### src/rtl/valu_pkg.sv
// Shared types and constants for the vector ALU result stage: opcodes, lane
// geometry, chain states and the buffered result entry.
package valu_pkg;

    localparam int LANE_W    = 8;
    localparam int NUM_LANES = 4;
    localparam int DATA_W    = LANE_W * NUM_LANES;
    localparam int RD_W      = 5;

    localparam logic [2:0] OP_VSUM = 3'b010;
    localparam logic [2:0] OP_VSUB = 3'b110;
    localparam logic [2:0] OP_VDP  = 3'b001;

    typedef enum logic {
        IDLE  = 1'b0,
        ACCUM = 1'b1
    } chain_state_e;

    typedef struct packed {
        logic [DATA_W-1:0]    data;
        logic [RD_W-1:0]      rd;
        logic [NUM_LANES-1:0] sat;
        logic                 trunc;
    } entry_t;

    // Signed overflow of one lane, judged from the operand sign bits and the result sign.
    function automatic logic lane_ovf(input logic [2:0] op, input logic r_msb,
                                      input logic a_msb, input logic b_msb);
        logic ovf;
        ovf = 1'b0;
        if (op == OP_VSUM) begin
            ovf = (a_msb == b_msb) && (r_msb != a_msb);
        end else if (op == OP_VSUB) begin
            ovf = (a_msb != b_msb) && (r_msb != a_msb);
        end
        return ovf;
    endfunction

endpackage

### src/rtl/valu_skid_fifo.sv
// Two-entry FIFO of result entries between the result stage and writeback.
// Head reads as zero while empty so the downstream outputs stay quiet.
module valu_skid_fifo
    import valu_pkg::*;
(
    input  logic   clk_i,
    input  logic   rst_n_i,
    input  logic   push_i,
    input  entry_t push_entry_i,
    input  logic   pop_i,
    output logic   full_o,
    output logic   empty_o,
    output logic   valid_o,
    output entry_t head_o
);

    entry_t     mem_q [2];
    logic       wr_ptr_q, wr_ptr_d;
    logic       rd_ptr_q, rd_ptr_d;
    logic [1:0] count_q, count_d;
    logic       push_ok, pop_ok;

    assign full_o  = (count_q == 2'd2);
    assign empty_o = (count_q == 2'd0);
    assign valid_o = ~empty_o;
    assign head_o  = valid_o ? mem_q[rd_ptr_q] : '0;

    assign push_ok = push_i & ~full_o;
    assign pop_ok  = pop_i & valid_o;

    always_comb begin
        wr_ptr_d = wr_ptr_q;
        rd_ptr_d = rd_ptr_q;
        count_d  = count_q;
        if (push_ok) begin
            wr_ptr_d = ~wr_ptr_q;
        end
        if (pop_ok) begin
            rd_ptr_d = ~rd_ptr_q;
        end
        if (push_ok && !pop_ok) begin
            count_d = count_q + 2'd1;
        end else if (pop_ok && !push_ok) begin
            count_d = count_q - 2'd1;
        end
    end

    always_ff @(posedge clk_i or negedge rst_n_i) begin
        if (!rst_n_i) begin
            mem_q[0] <= '0;
            mem_q[1] <= '0;
            wr_ptr_q <= 1'b0;
            rd_ptr_q <= 1'b0;
            count_q  <= 2'd0;
        end else begin
            if (push_ok) begin
                mem_q[wr_ptr_q] <= push_entry_i;
            end
            wr_ptr_q <= wr_ptr_d;
            rd_ptr_q <= rd_ptr_d;
            count_q  <= count_d;
        end
    end

endmodule

### src/rtl/valu_result_stage.sv
// Result stage after the 4x8-bit vector ALU: lane saturation, VDP chain accumulation
// and a 2-entry writeback buffer. Define VALU_SAT_EN to clamp overflowing VSUM/VSUB lanes.
module valu_result_stage
    import valu_pkg::*;
#(
    parameter int MAX_CHAIN = 16
) (
    input  logic                 clk_i,
    input  logic                 rst_n_i,
    input  logic                 in_valid_i,
    output logic                 in_ready_o,
    input  logic [2:0]           valu_ctrl_i,
    input  logic [DATA_W-1:0]    v_i,
    input  logic [NUM_LANES-1:0] a_msb_i,
    input  logic [NUM_LANES-1:0] b_msb_i,
    input  logic [RD_W-1:0]      rd_i,
    input  logic                 acc_first_i,
    input  logic                 acc_last_i,
    output logic                 out_valid_o,
    input  logic                 out_ready_i,
    output logic [DATA_W-1:0]    out_data_o,
    output logic [RD_W-1:0]      out_rd_o,
    output logic [NUM_LANES-1:0] out_sat_o,
    output logic                 out_trunc_o,
    output logic                 err_o
);

`ifdef VALU_SAT_EN
    localparam bit SAT_EN = 1'b1;
`else
    localparam bit SAT_EN = 1'b0;
`endif

    localparam int LEN_W = $clog2(MAX_CHAIN + 1);

    chain_state_e         chain_state_q, chain_state_d;
    logic [DATA_W-1:0]    acc_q, acc_d;
    logic [LEN_W-1:0]     len_q, len_d;
    logic                 err_q, err_d;

    logic                 accept, vdp_beat, restart, chain_close;
    logic [DATA_W-1:0]    sum;
    logic [LEN_W-1:0]     sum_len;
    logic [DATA_W-1:0]    lane_data;
    logic [NUM_LANES-1:0] lane_sat;
    logic                 push, fifo_full, fifo_empty, fifo_valid;
    entry_t               push_entry, head;

    assign accept   = in_valid_i & in_ready_o;
    assign vdp_beat = accept & (valu_ctrl_i == OP_VDP);

    // A first beat, or any beat with no open chain, starts the accumulator over.
    assign restart     = (chain_state_q == IDLE) | acc_first_i;
    assign sum         = restart ? v_i : acc_q + v_i;
    assign sum_len     = restart ? LEN_W'(1) : len_q + LEN_W'(1);
    assign chain_close = acc_last_i | (sum_len == LEN_W'(MAX_CHAIN));

    always_comb begin
        lane_data = v_i;
        lane_sat  = '0;
        for (int k = 0; k < NUM_LANES; k++) begin
            if (SAT_EN && lane_ovf(valu_ctrl_i, v_i[k*LANE_W + LANE_W-1],
                                   a_msb_i[k], b_msb_i[k])) begin
                lane_data[k*LANE_W +: LANE_W] = a_msb_i[k] ? 8'h80 : 8'h7F;
                lane_sat[k] = 1'b1;
            end
        end
    end

    always_ff @(posedge clk_i or negedge rst_n_i) begin
        if (!rst_n_i) begin
            chain_state_q <= IDLE;
            acc_q         <= '0;
            len_q         <= '0;
            err_q         <= 1'b0;
        end else begin
            chain_state_q <= chain_state_d;
            acc_q         <= acc_d;
            len_q         <= len_d;
            err_q         <= err_d;
        end
    end

    always_comb begin
        chain_state_d = chain_state_q;
        if (vdp_beat) begin
            chain_state_d = chain_close ? IDLE : ACCUM;
        end
    end

    always_comb begin
        acc_d      = acc_q;
        len_d      = len_q;
        err_d      = 1'b0;
        push       = 1'b0;
        push_entry = '0;
        if (vdp_beat) begin
            acc_d = sum;
            len_d = chain_close ? '0 : sum_len;
            err_d = (chain_state_q == IDLE) & ~acc_first_i;
            if (chain_close) begin
                push       = 1'b1;
                push_entry = '{data: sum, rd: rd_i, sat: '0, trunc: ~acc_last_i};
            end
        end else if (accept) begin
            push       = 1'b1;
            push_entry = '{data: lane_data, rd: rd_i, sat: lane_sat, trunc: 1'b0};
        end
    end

    valu_skid_fifo u_fifo (
        .clk_i        (clk_i),
        .rst_n_i      (rst_n_i),
        .push_i       (push),
        .push_entry_i (push_entry),
        .pop_i        (out_ready_i),
        .full_o       (fifo_full),
        .empty_o      (fifo_empty),
        .valid_o      (fifo_valid),
        .head_o       (head)
    );

    assign in_ready_o  = ~fifo_full;
    assign out_valid_o = fifo_valid & ~fifo_empty;
    assign out_data_o  = head.data;
    assign out_rd_o    = head.rd;
    assign out_sat_o   = head.sat;
    assign out_trunc_o = head.trunc;
    assign err_o       = err_q;

endmodule

### config.mk
export PLATFORM = asap7
export DESIGN_NAME = valu_result_stage
export DESIGN_NICKNAME = d
export VERILOG_FILES = /design/src/rtl/valu_pkg.sv /design/src/rtl/valu_skid_fifo.sv /design/src/rtl/valu_result_stage.sv
export SDC_FILE = /design/constraint.sdc
export NUM_CORES = 1
export LEC_CHECK = 0
export ABC_AREA = 0
export BUFFER_PORTS_ARGS = -buffer_cell BUFx2_ASAP7_75t_R
export CORE_MARGIN = 0.75
export CORE_UTILIZATION = 65
export CORNER = TC
export DETAILED_ROUTE_END_ITERATION = 10
export GPL_TIMING_DRIVEN = 0
export PLACE_DENSITY = 0.94
export SLEW_MARGIN = 15
export SYNTH_ARGS = -nofsm -noshare
export SYNTH_HDL_FRONTEND = slang
export SYNTH_SLANG_ARGS = --single-unit
### constraint.sdc
# times in ps, capacitances in fF
create_clock -name clk_i -period 1185 [get_ports clk_i]
set_input_delay 177.75 -clock clk_i [delete_from_list [all_inputs] [get_ports clk_i]]
set_output_delay 177.75 -clock clk_i [all_outputs]
set_load 2 [all_outputs]
==> qor.txt, run 1 <==
Tightest Pin Transition = 91.1 ps
synthesized area = 140 um2
placed insts = 1398
post-CTS sizing = 0
post-CTS setup buffer count = 0
Clock Latency Late Sink = 85 ps
worst-path fanout max = 6
DR vias = 11800
fraction of layout cells with a size suffix above 1 = 39.7%
initial cell density of the core = 65.7%
TritonCTS Buffers = 17
commonest non-fill, non-tap cell in the layout = BUFx2
final WL = 3550 um
time the worst path needs with I/O delays and setup = 528 ps
largest net degree at the start of global routing = 38
Clock Sink Count = 119
most frequent cells in the layout = BUFx2 (147), DFFASRHQNx1 (119), TIEHIx1 (119)
GRT overflow = 0
final setup vio count = 0
synth unique cells = 46
Die H = 16.2 um
LEAKAGE = 112 nW
HPWL after DPL = 2670 um
FFs w/ async S/R, synth = 100%
CTS tree = done
IO buf count = 72
Mapped Avg Cell Area = 0.128 um2
Post-CTS Hold Fix Bufs = 0
DIE AREA = 262 um2
Root Driver = BUFx4
Startpoint Class = primary input
area share of the largest cell type after synthesis = 32.2%
antenna fix cells = 0
ys flop type = DFFASRHQNx1
synthesized flop and latch total = 119
initial drt markers = 427
chip width = 16.2 um
normalized max-slew margin = 71.5%
clock skew = 6.78 ps
Final nets = 1364
FF-to-FF setup slack = 699 ps
first-pass GRT wire length = 5380 um
f_max = 1890 MHz
Final Max Slew Viols = 0
post-synthesis sequential area ratio = 32.2%
Clock Tree Buf Depth = 2
DR vias/cell = 8.24
critical path class = in2reg
status = finished clean
Final ANT Viol Nets = 0
yosys warns = 1
Worst EP required = 1245 ps
hold_ws = 54.5 ps
M4 WL = 585 um
Core ar. = 213 um2
Cell Pwr Density = 6130 nW/um2
setup TNS = 0 ps
RSZ-0062 raised after global routing = no
vias in the first global route = 10400
clock-pin slew on the worst setup and hold paths = 15 ps
top cells by area, synth = DFFASRHQNx1 (32%), XNOR2x2 (8.1%), NAND2x1 (7.1%)
largest area contributor in the synthesized netlist = DFFASRHQNx1
CP Capture Type = flop
Area Growth Syn to Fin = 14.1%
crit path DAT = 588 ps
final hold vios = 0
gp weighted congestion = 0.690
routed length on M2 = 1020 um
FP Rows = 54
# IOs = 99
Wirelength per Cell = 2.48 um
First-pass DRT Iterations = 4
GRT Util Overall = 16.2%
peak supply drop = 0.00213 V
Hold WC Path Type = reg2reg
H-Tree Depth = 4
final period utilization = 44.6%
MaxCap Viol Count = 0
Cells after Synth = 1094
Non-Filler Instances = 1429
M3 wire len = 1830 um
residual DRC count = 0
[Yosys cell counts, types with 4 or more instances]
master and instances:
AO21x1 84, AO22x1 15, MAJx2 11, BUFx2 76, AND5x1 15, XNOR2x2 71
NAND2x1 114, DFFASRHQNx1 119, OA211x2 56, INVx1 113, AO32x1 24, OA21x2 63
AOI221x1 4, NOR2x1 28, XOR2x2 4, AND2x2 78, AOI22x1 4, AO31x2 4
AND4x1 23, AND3x1 41, OR3x1 31, OR4x1 7, AO221x1 12, OAI21x1 8
AOI21x1 19, OR2x2 38
[final timing paths]
check / start / end / cells past startpoint
hold / removal: len_q[4] / len_q[4] / 1
setup / recovery: v_i[0] / u_fifo.mem_q[78] / 13
setup reg to reg: acc_q[0] / u_fifo.mem_q[78] / 13
max in group asynchronous: rst_n_i / acc_q[10] / 3
hold reg to reg: len_q[4] / len_q[4] / 1
min in group asynchronous: rst_n_i / u_fifo.count_q[1] / 1
[state kept, by name, indices dropped and copies added (netlist names)]
| name | flops |
|---|---|
| u_fifo.wr_ptr_q | 1 |
| chain_state_q | 1 |
| u_fifo.count_q | 2 |
| u_fifo.mem_q | 76 |
| len_q | 5 |
| u_fifo.rd_ptr_q | 1 |
| acc_q | 32 |
| err_o | 1 |
[final cells by class]
cell class | instances | area (um2)
Clock buffer | 20 | 3.98
Fill cell | 954 | 53.5
Inverter | 113 | 4.94
Tap cell | 108 | 3.15
Multi-Input combinational cell | 781 | 84.0
Clock inverter | 11 | 1.09
Buffer | 79 | 5.92
Sequential cell | 119 | 45.1
Timing Repair Buffer | 75 | 6.24
Tie cell | 123 | 5.38
[per-layer routing]
layer	vias up	global-route usage (%)	share of wire, %
M1	4087	-	-
M2	6292	35.6	29
M3	1236	35.3	52
M7	-	0	0
M6	2	0	0.085
M4	148	5.00	17
M5	6	3.31	2.9
[worst max-delay path: stages]
cell and delay (ps):
BUFx2 22, AND2x2 24, FAx1 28, INVx1 17, MAJx2 31, MAJx2 34
AO22x1 40, AO221x1 49, AO21x1 34, AO21x1 24, XNOR2x2 40, AND5x1 45
OR4x1 19
[logic make-up (layout without fill, tap and decap cells)]
group / after synthesis / in the layout / synth area share (%)
AO/OA/AOI/OAI: 311 / 311 / 25.3
AND/OR/NAND/NOR: 381 / 381 / 24.7
flip-flops: 119 / 119 / 32.2
other: 2 / 123 / 0.0624
buffers and inverters: 192 / 298 / 7.75
XOR/XNOR: 77 / 77 / 8.84
adder cells (fa/ha/maj): 12 / 12 / 1.18
[power by group]
group	total, mW	internal, mW	leakage, nW	switching (mW)
Combinational	0.599	0.305	83.7	0.294
Sequential	0.247	0.200	20.9	0.0478
Clock	0.133	0.0748	7.31	0.0579
[metrics by stage]
stage                     power (mW)  worst slack, ps  area, um2  utilization, %
after floorplan                0.735              641        145               -
after global placement         0.825              585        154            72.1
after detailed placement       0.836              584        155            72.5
after CTS                      0.970              665        160            74.9
after global routing            1.00              652        160            74.9
final                          0.979              657        160            74.9
Power figures use the tool's default switching activity.
==> run 2, diff against run 1 <==
- CORE_UTILIZATION: 65 -> 61
- PLACE_DENSITY: 0.94 -> 0.89
- clock period: 1185 -> 530 ps (I/O delays scaled with it)
==> run 2 against run 1 <==
Critical path type is now reg2reg. Critical endpoint unchanged. Non-clock buffer count shrank 1. Routed wire length shrank 0.99%. Clock skew shrank 0.55 ps. Clock power grew 120%. Worst setup slack lost 610 ps. Die area grew 5.9%. Power grew 120%. Core utilization shrank 3.5 points. Largest cell class unchanged. Critical path depth is the same. Cell count grew 0.14%.
==> qor.txt, run 2 (synthesis results as in run 1) <==
GRT overflow = 0 (unchanged)
most frequent cells in the layout = BUFx2 (147), DFFASRHQNx1 (119), TIEHIx1 (119)
Slowest-stage cell, CP = DFFASRHQNx1
fraction of layout cells with a size suffix above 1 = 39.7% (unchanged)
first-pass GRT wire length = 5350 um (-0.63%)
Final ANT Viol Nets = 0 (unchanged)
hold_ws = 6.64 ps (-47.9 ps)
Post-CTS Hold Fix Bufs = 0 (unchanged)
Worst Path Buf+Inv = 2 (unchanged)
max FFs per register = 76 (unchanged)
DIE AREA = 277 um2 (+5.9%)
Clock Latency Late Sink = 86 ps (about the same)
Crit path max-delay family = compound AO/OA/AOI/OAI gates
DR vias/cell = 8.02 (-2.6%)
# IOs = 99 (unchanged)
GR M3 Demand/Resource = 32.2% (-3.1 points)
Worst EP required = 596 ps (-649 ps)
sequential share of power = 25.2% (about the same)
DR vias = 11500 (-2.5%)
H-Tree Depth = 4 (unchanged)
Switching Fraction = 40.9% (about the same)
HPWL after DPL = 2630 um (-1.6%)
initial cell density of the core = 62.4% (-3.3 points)
final hold vios = 0 (unchanged)
DP Area = 155 um2 (about the same)
CP Capture Type = flop
crit path DAT = 549 ps (-39 ps)
peak supply drop = 0.00639 V (+200%)
Die H = 16.7 um (+2.9%)
initial drt markers = 337 (-21%)
Tightest Pin Transition = 105 ps (+14.1 ps)
Startpoint Class = flop
setup TNS = 0 ps (unchanged)
gp weighted congestion = 0.675 (-2.2%)
Clock Tree Buf Depth = 2 (unchanged)
antenna fix cells = 0 (unchanged)
Cell Chain, Critical Path = INVx1 > AND2x2 > FAx1 > INVx1 > MAJx2 > MAJx2 > AO22x1 > AO221x1 > AO21x1 > AO21x1 > XNOR2x2 > AND5x1 > OR4x1
Hold WC Path Type = in2async
largest net degree at the start of global routing = 51 (+34%)
Core ar. = 225 um2 (+5.2%)
final setup vio count = 0 (unchanged)
TritonCTS Buffers = 17 (unchanged)
grt M4 use = 4.61% (-0.38 points)
sw power = 0.892 mW (+120%)
IO buf count = 72 (unchanged)
Final Cell Area = 160 um2 (+0.35%)
time the worst path needs with I/O delays and setup = 483 ps
Clk pwr share = 13.7% (about the same)
clock-pin slew on the worst setup and hold paths = 16 ps (about the same)
Final nets = 1363 (-0.073%)
number of fillers in the final layout = 1119 (+17%)
normalized max-slew margin = 67.1% (-4.4 points)
First-pass DRT Iterations = 4 (unchanged)
clock skew = 6.23 ps (-0.550 ps)
CP peak stage delay = 58 ps (+9 ps)
MaxCap Viol Count = 0 (unchanged)
worst-path fanout max = 6 (unchanged)
final period utilization = 91.1%
post-CTS sizing = 0 (unchanged)
post-CTS setup buffer count = 0 (unchanged)
combinational power share = 61.1% (about the same)
residual DRC count = 0 (unchanged)
M2 usage = 33.7% (-1.9 points)
Cell Pwr Density = 13600 nW/um2 (+120%)
Largest Register = u_fifo.mem_q
Clock Sink Count = 119 (unchanged)
CTS tree = done
top flop regs = u_fifo.mem_q: 76 flops, acc_q: 32 flops, len_q: 5 flops
final WL = 3510 um (-0.99%)
f_max = 2070 MHz
chip width = 16.7 um (+2.9%)
Area Growth Syn to Fin = 14.5%
vias in the first global route = 10300 (-0.50%)
Wirelength per Cell = 2.45 um (-1.1%)
critical path class = reg2reg
Root Driver = BUFx4
Final Max Slew Viols = 0 (unchanged)
LEAKAGE = 112 nW (-0.24%)
FP Rows = 55 (+1.9%)
status = finished clean
RSZ-0062 raised after global routing = no
commonest non-fill, non-tap cell in the layout = BUFx2
GRT Util Overall = 15.2% (-1.0 points)
Top Usage Layer GRT = M2
Pint = 1.29 mW (+120%)
run 2: per-stage QoR:
step / utilization (%) / cells / power (mW) / worst slack (ps)
after floorplan: - / 1215 / 1.64 / 84.6
after global placement: 68.5 / 1397 / 1.85 / 29.6
after detailed placement: 68.9 / 1399 / 1.87 / 25.0
after CTS: 71.4 / 1431 / 2.17 / 48.0
after global routing: 71.4 / 1431 / 2.24 / 32.3
final: 71.4 / 1431 / 2.18 / 47.4
run 2: worst paths after layout:
path / cells past startpoint / to / from / slack [ps]
worst min-delay path: 1 / acc_q[8] / rst_n_i / 7
worst min register to register: 1 / len_q[4] / len_q[4] / 55
max in group asynchronous: 3 / u_fifo.count_q[0] / rst_n_i / 395
worst max-delay path: 13 / u_fifo.mem_q[78] / acc_q[0] / 47
min in group clk_i: 2 / u_fifo.mem_q[7] / rd_i[2] / 15
worst max register to register: 13 / u_fifo.mem_q[78] / acc_q[0] / 47
run 2: per-layer routing:
layer / share of wire (%) / routed length, um
M4: 16 / 549
M2: 30 / 1060
M3: 51 / 1780
M7: 0.14 / 5
M5: 3.0 / 105
M6: 0.28 / 10
run 2: cell type report:
| class | instances | area [um2] | area share (%) |
|---|---|---|---|
| tie cells | 123 | 5.38 | 3.35 |
| clock inverters | 13 | 2.00 | 1.25 |
| multi-input cells | 781 | 84.0 | 52.4 |
| repair buffers | 74 | 6.04 | 3.76 |
| plain buffers | 79 | 5.92 | 3.69 |
| clock buffers | 19 | 3.78 | 2.35 |
| flip-flops and latches | 119 | 45.1 | 28.1 |
| well taps | 110 | 3.21 | 2.00 |
| inverters | 113 | 4.94 | 3.08 |
run 2: worst reg2reg max path, stage by stage, from the launching register on:
cell and delay (ps):
DFFASRHQNx1 58, INVx1 18, AND2x2 26, FAx1 30
INVx1 17, MAJx2 31, MAJx2 34, AO22x1 41
AO221x1 48, AO21x1 34, AO21x1 25, XNOR2x2 39
AND5x1 45, OR4x1 19
run 2: power by group through the flow:
stage          Clock [mW]  Combinational, mW  Sequential, mW
2_1_floorplan           0               1.10           0.543
5_1_grt             0.307               1.38           0.558
6_report            0.298               1.33           0.550
3_5_place_dp            0               1.31           0.555
3_3_place_gp            0               1.29           0.552
4_1_cts             0.298               1.32           0.550
==> run 3, diff against run 2 <==
- RECOVER_POWER: default -> 100
==> run 3 against run 2 <==
Clock skew up 0.13 ps. Fmax up 0.29%. Worst setup slack better by 1.4 ps. Cell count unchanged. Register-to-register slack about the same. Core utilization down 0.33 points. Flip-flop and latch count unchanged. First-iteration DRC count down 2.7%. Sequential share of layout area up 0.13 points. Clock power about the same. Final area down 0.46%. Highest routed layer unchanged.
==> qor.txt, run 3 (synthesis results as in run 1) <==
top flop regs = u_fifo.mem_q: 76 flops, acc_q: 32 flops, len_q: 5 flops
IO buf count = 72 (unchanged)
residual DRC count = 0 (unchanged)
CP Capture Type = flop
Clock Latency Late Sink = 86 ps (about the same)
vias in the first global route = 10300 (unchanged)
Startpoint Class = flop
launch point of the worst path = acc_q[0]
normalized max-slew margin = 27.0% (-40 points)
LEAKAGE = 110 nW (-1.2%)
antenna fix cells = 0 (unchanged)
Cell Pwr Density = 13600 nW/um2 (+0.23%)
reg2reg start = acc_q[0]
worst reg-to-reg path cell count = 13 (unchanged)
final setup vio count = 0 (unchanged)
GRT overflow = 0 (unchanged)
DIE AREA = 277 um2 (unchanged)
Root Driver = BUFx4
CTS tree = done
peak supply drop = 0.00636 V (-0.38%)
critical path endpoint = u_fifo.mem_q[78]
# IOs = 99 (unchanged)
GRT Util Overall = 15.2% (unchanged)
Clock Tree Buf Depth = 2 (unchanged)
clock skew = 6.36 ps (+0.131 ps)
setup TNS = 0 ps (unchanged)
most frequent cells in the layout = BUFx2 (150), DFFASRHQNx1 (119), TIEHIx1 (119)
final hold vios = 0 (unchanged)
DR vias/cell = 8.12 (+1.2%)
First-pass DRT Iterations = 4 (unchanged)
clock-pin slew on the worst setup and hold paths = 16 ps (about the same)
critical path class = reg2reg
Worst EP required = 596 ps (about the same)
Area Growth Syn to Fin = 14.0%
FP Rows = 55 (unchanged)
H-Tree Depth = 4 (unchanged)
R2R Path End = u_fifo.mem_q[78]
f_max = 2080 MHz (+0.29%)
Total Power = 2.18 mW (-0.23%)
Wirelength per Cell = 2.45 um (about the same)
commonest non-fill, non-tap cell in the layout = BUFx2
Final nets = 1363 (unchanged)
placed insts = 1399 (unchanged)
final WL = 3510 um (about the same)
initial cell density of the core = 62.4% (unchanged)
TritonCTS Buffers = 17 (unchanged)
fraction of layout cells with a size suffix above 1 = 39.5% (-0.23 points)
first-pass GRT wire length = 5350 um (unchanged)
Non-Filler Instances = 1431 (unchanged)
Core ar. = 225 um2 (unchanged)
Core Util, Final = 71.1% (-0.33 points)
Final Cell Area = 160 um2 (-0.46%)
Post-CTS Hold Fix Bufs = 0 (unchanged)
Die H = 16.7 um (unchanged)
gp weighted congestion = 0.675 (unchanged)
DP Area = 155 um2 (unchanged)
pre-CTS WS = 25.0 ps (unchanged)
Final Max Slew Viols = 0 (unchanged)
post-CTS setup buffer count = 0 (unchanged)
Clock Sink Count = 119 (unchanged)
Tightest Pin Transition = 233 ps (+128 ps)
worst-path fanout max = 6 (unchanged)
post-CTS sizing = 0 (unchanged)
FF-to-FF setup slack = 49 ps (about the same)
max FFs per register = 76 (unchanged)
RSZ-0062 raised after global routing = no
Largest Register = u_fifo.mem_q
Final WS setup = 48.8 ps (+1.39 ps)
chip width = 16.7 um (unchanged)
MaxCap Viol Count = 0 (unchanged)
largest net degree at the start of global routing = 51 (unchanged)
hold_ws = 15.2 ps (+8.52 ps)
status = finished clean
HPWL after DPL = 2630 um (unchanged)
Final ANT Viol Nets = 0 (unchanged)
number of fillers in the final layout = 1128 (+0.80%)
DR vias = 11600 (+1.2%)
time the worst path needs with I/O delays and setup = 481 ps (-1.39 ps)
final period utilization = 90.8% (-0.26 points)
Hold WC Path Type = in2reg
crit path DAT = 548 ps (about the same)
initial drt markers = 328 (-2.7%)
## run 3: worst min-delay path by stage
stage               depth (start not counted)  slack, ps                to     start
floorplan                                   1         53          len_q[4]  len_q[4]
global placement                            1         54          len_q[4]  len_q[4]
detailed placement                          1         56          len_q[4]  len_q[4]
CTS                                         1          7          acc_q[8]   rst_n_i
global route                                2         12  u_fifo.mem_q[49]   rd_i[2]
finish                                      2         15   u_fifo.mem_q[7]   rd_i[2]
## run 3: power breakdown
group	internal [mW]	total, mW	switching (mW)
clock network	0.163	0.298	0.135
registers	0.446	0.551	0.105
logic	0.678	1.33	0.650
## run 3: area by class of cell
| class | instances | area [um2] | area share, % |
|---|---|---|---|
| Clock buffer | 19 | 3.78 | 2.37 |
| Clock inverter | 13 | 2.00 | 1.25 |
| Timing Repair Buffer | 74 | 5.39 | 3.38 |
| Multi-Input combinational cell | 781 | 83.9 | 52.6 |
| Inverter | 113 | 4.94 | 3.10 |
| Tie cell | 123 | 5.38 | 3.37 |
| Sequential cell | 119 | 45.1 | 28.3 |
| Tap cell | 110 | 3.21 | 2.01 |
| Buffer | 79 | 5.92 | 3.71 |
## run 3: routing by layer
layer,wire [um],up-vias,GRT usage (%),share of wire [%]
M4,541,121,4.61,15
M5,104,8,3.52,3.0
M6,7,2,0.0454,0.20
M2,1080,6250,33.7,31
M7,5,-,0.184,0.14
M1,-,4085,-,-
M3,1770,1152,32.2,50
## run 3: critical path, cell delays in order, from the launching register on
cell and delay [ps]:
DFFASRHQNx1 58, INVx1 17, AND2x2 26, FAx1 29
INVx1 17, MAJx2 31, MAJx2 34, AO22x1 40
AO221x1 48, AO21x1 32, AO21x1 25, XNOR2x2 39
AND5x1 44, OR4x1 19
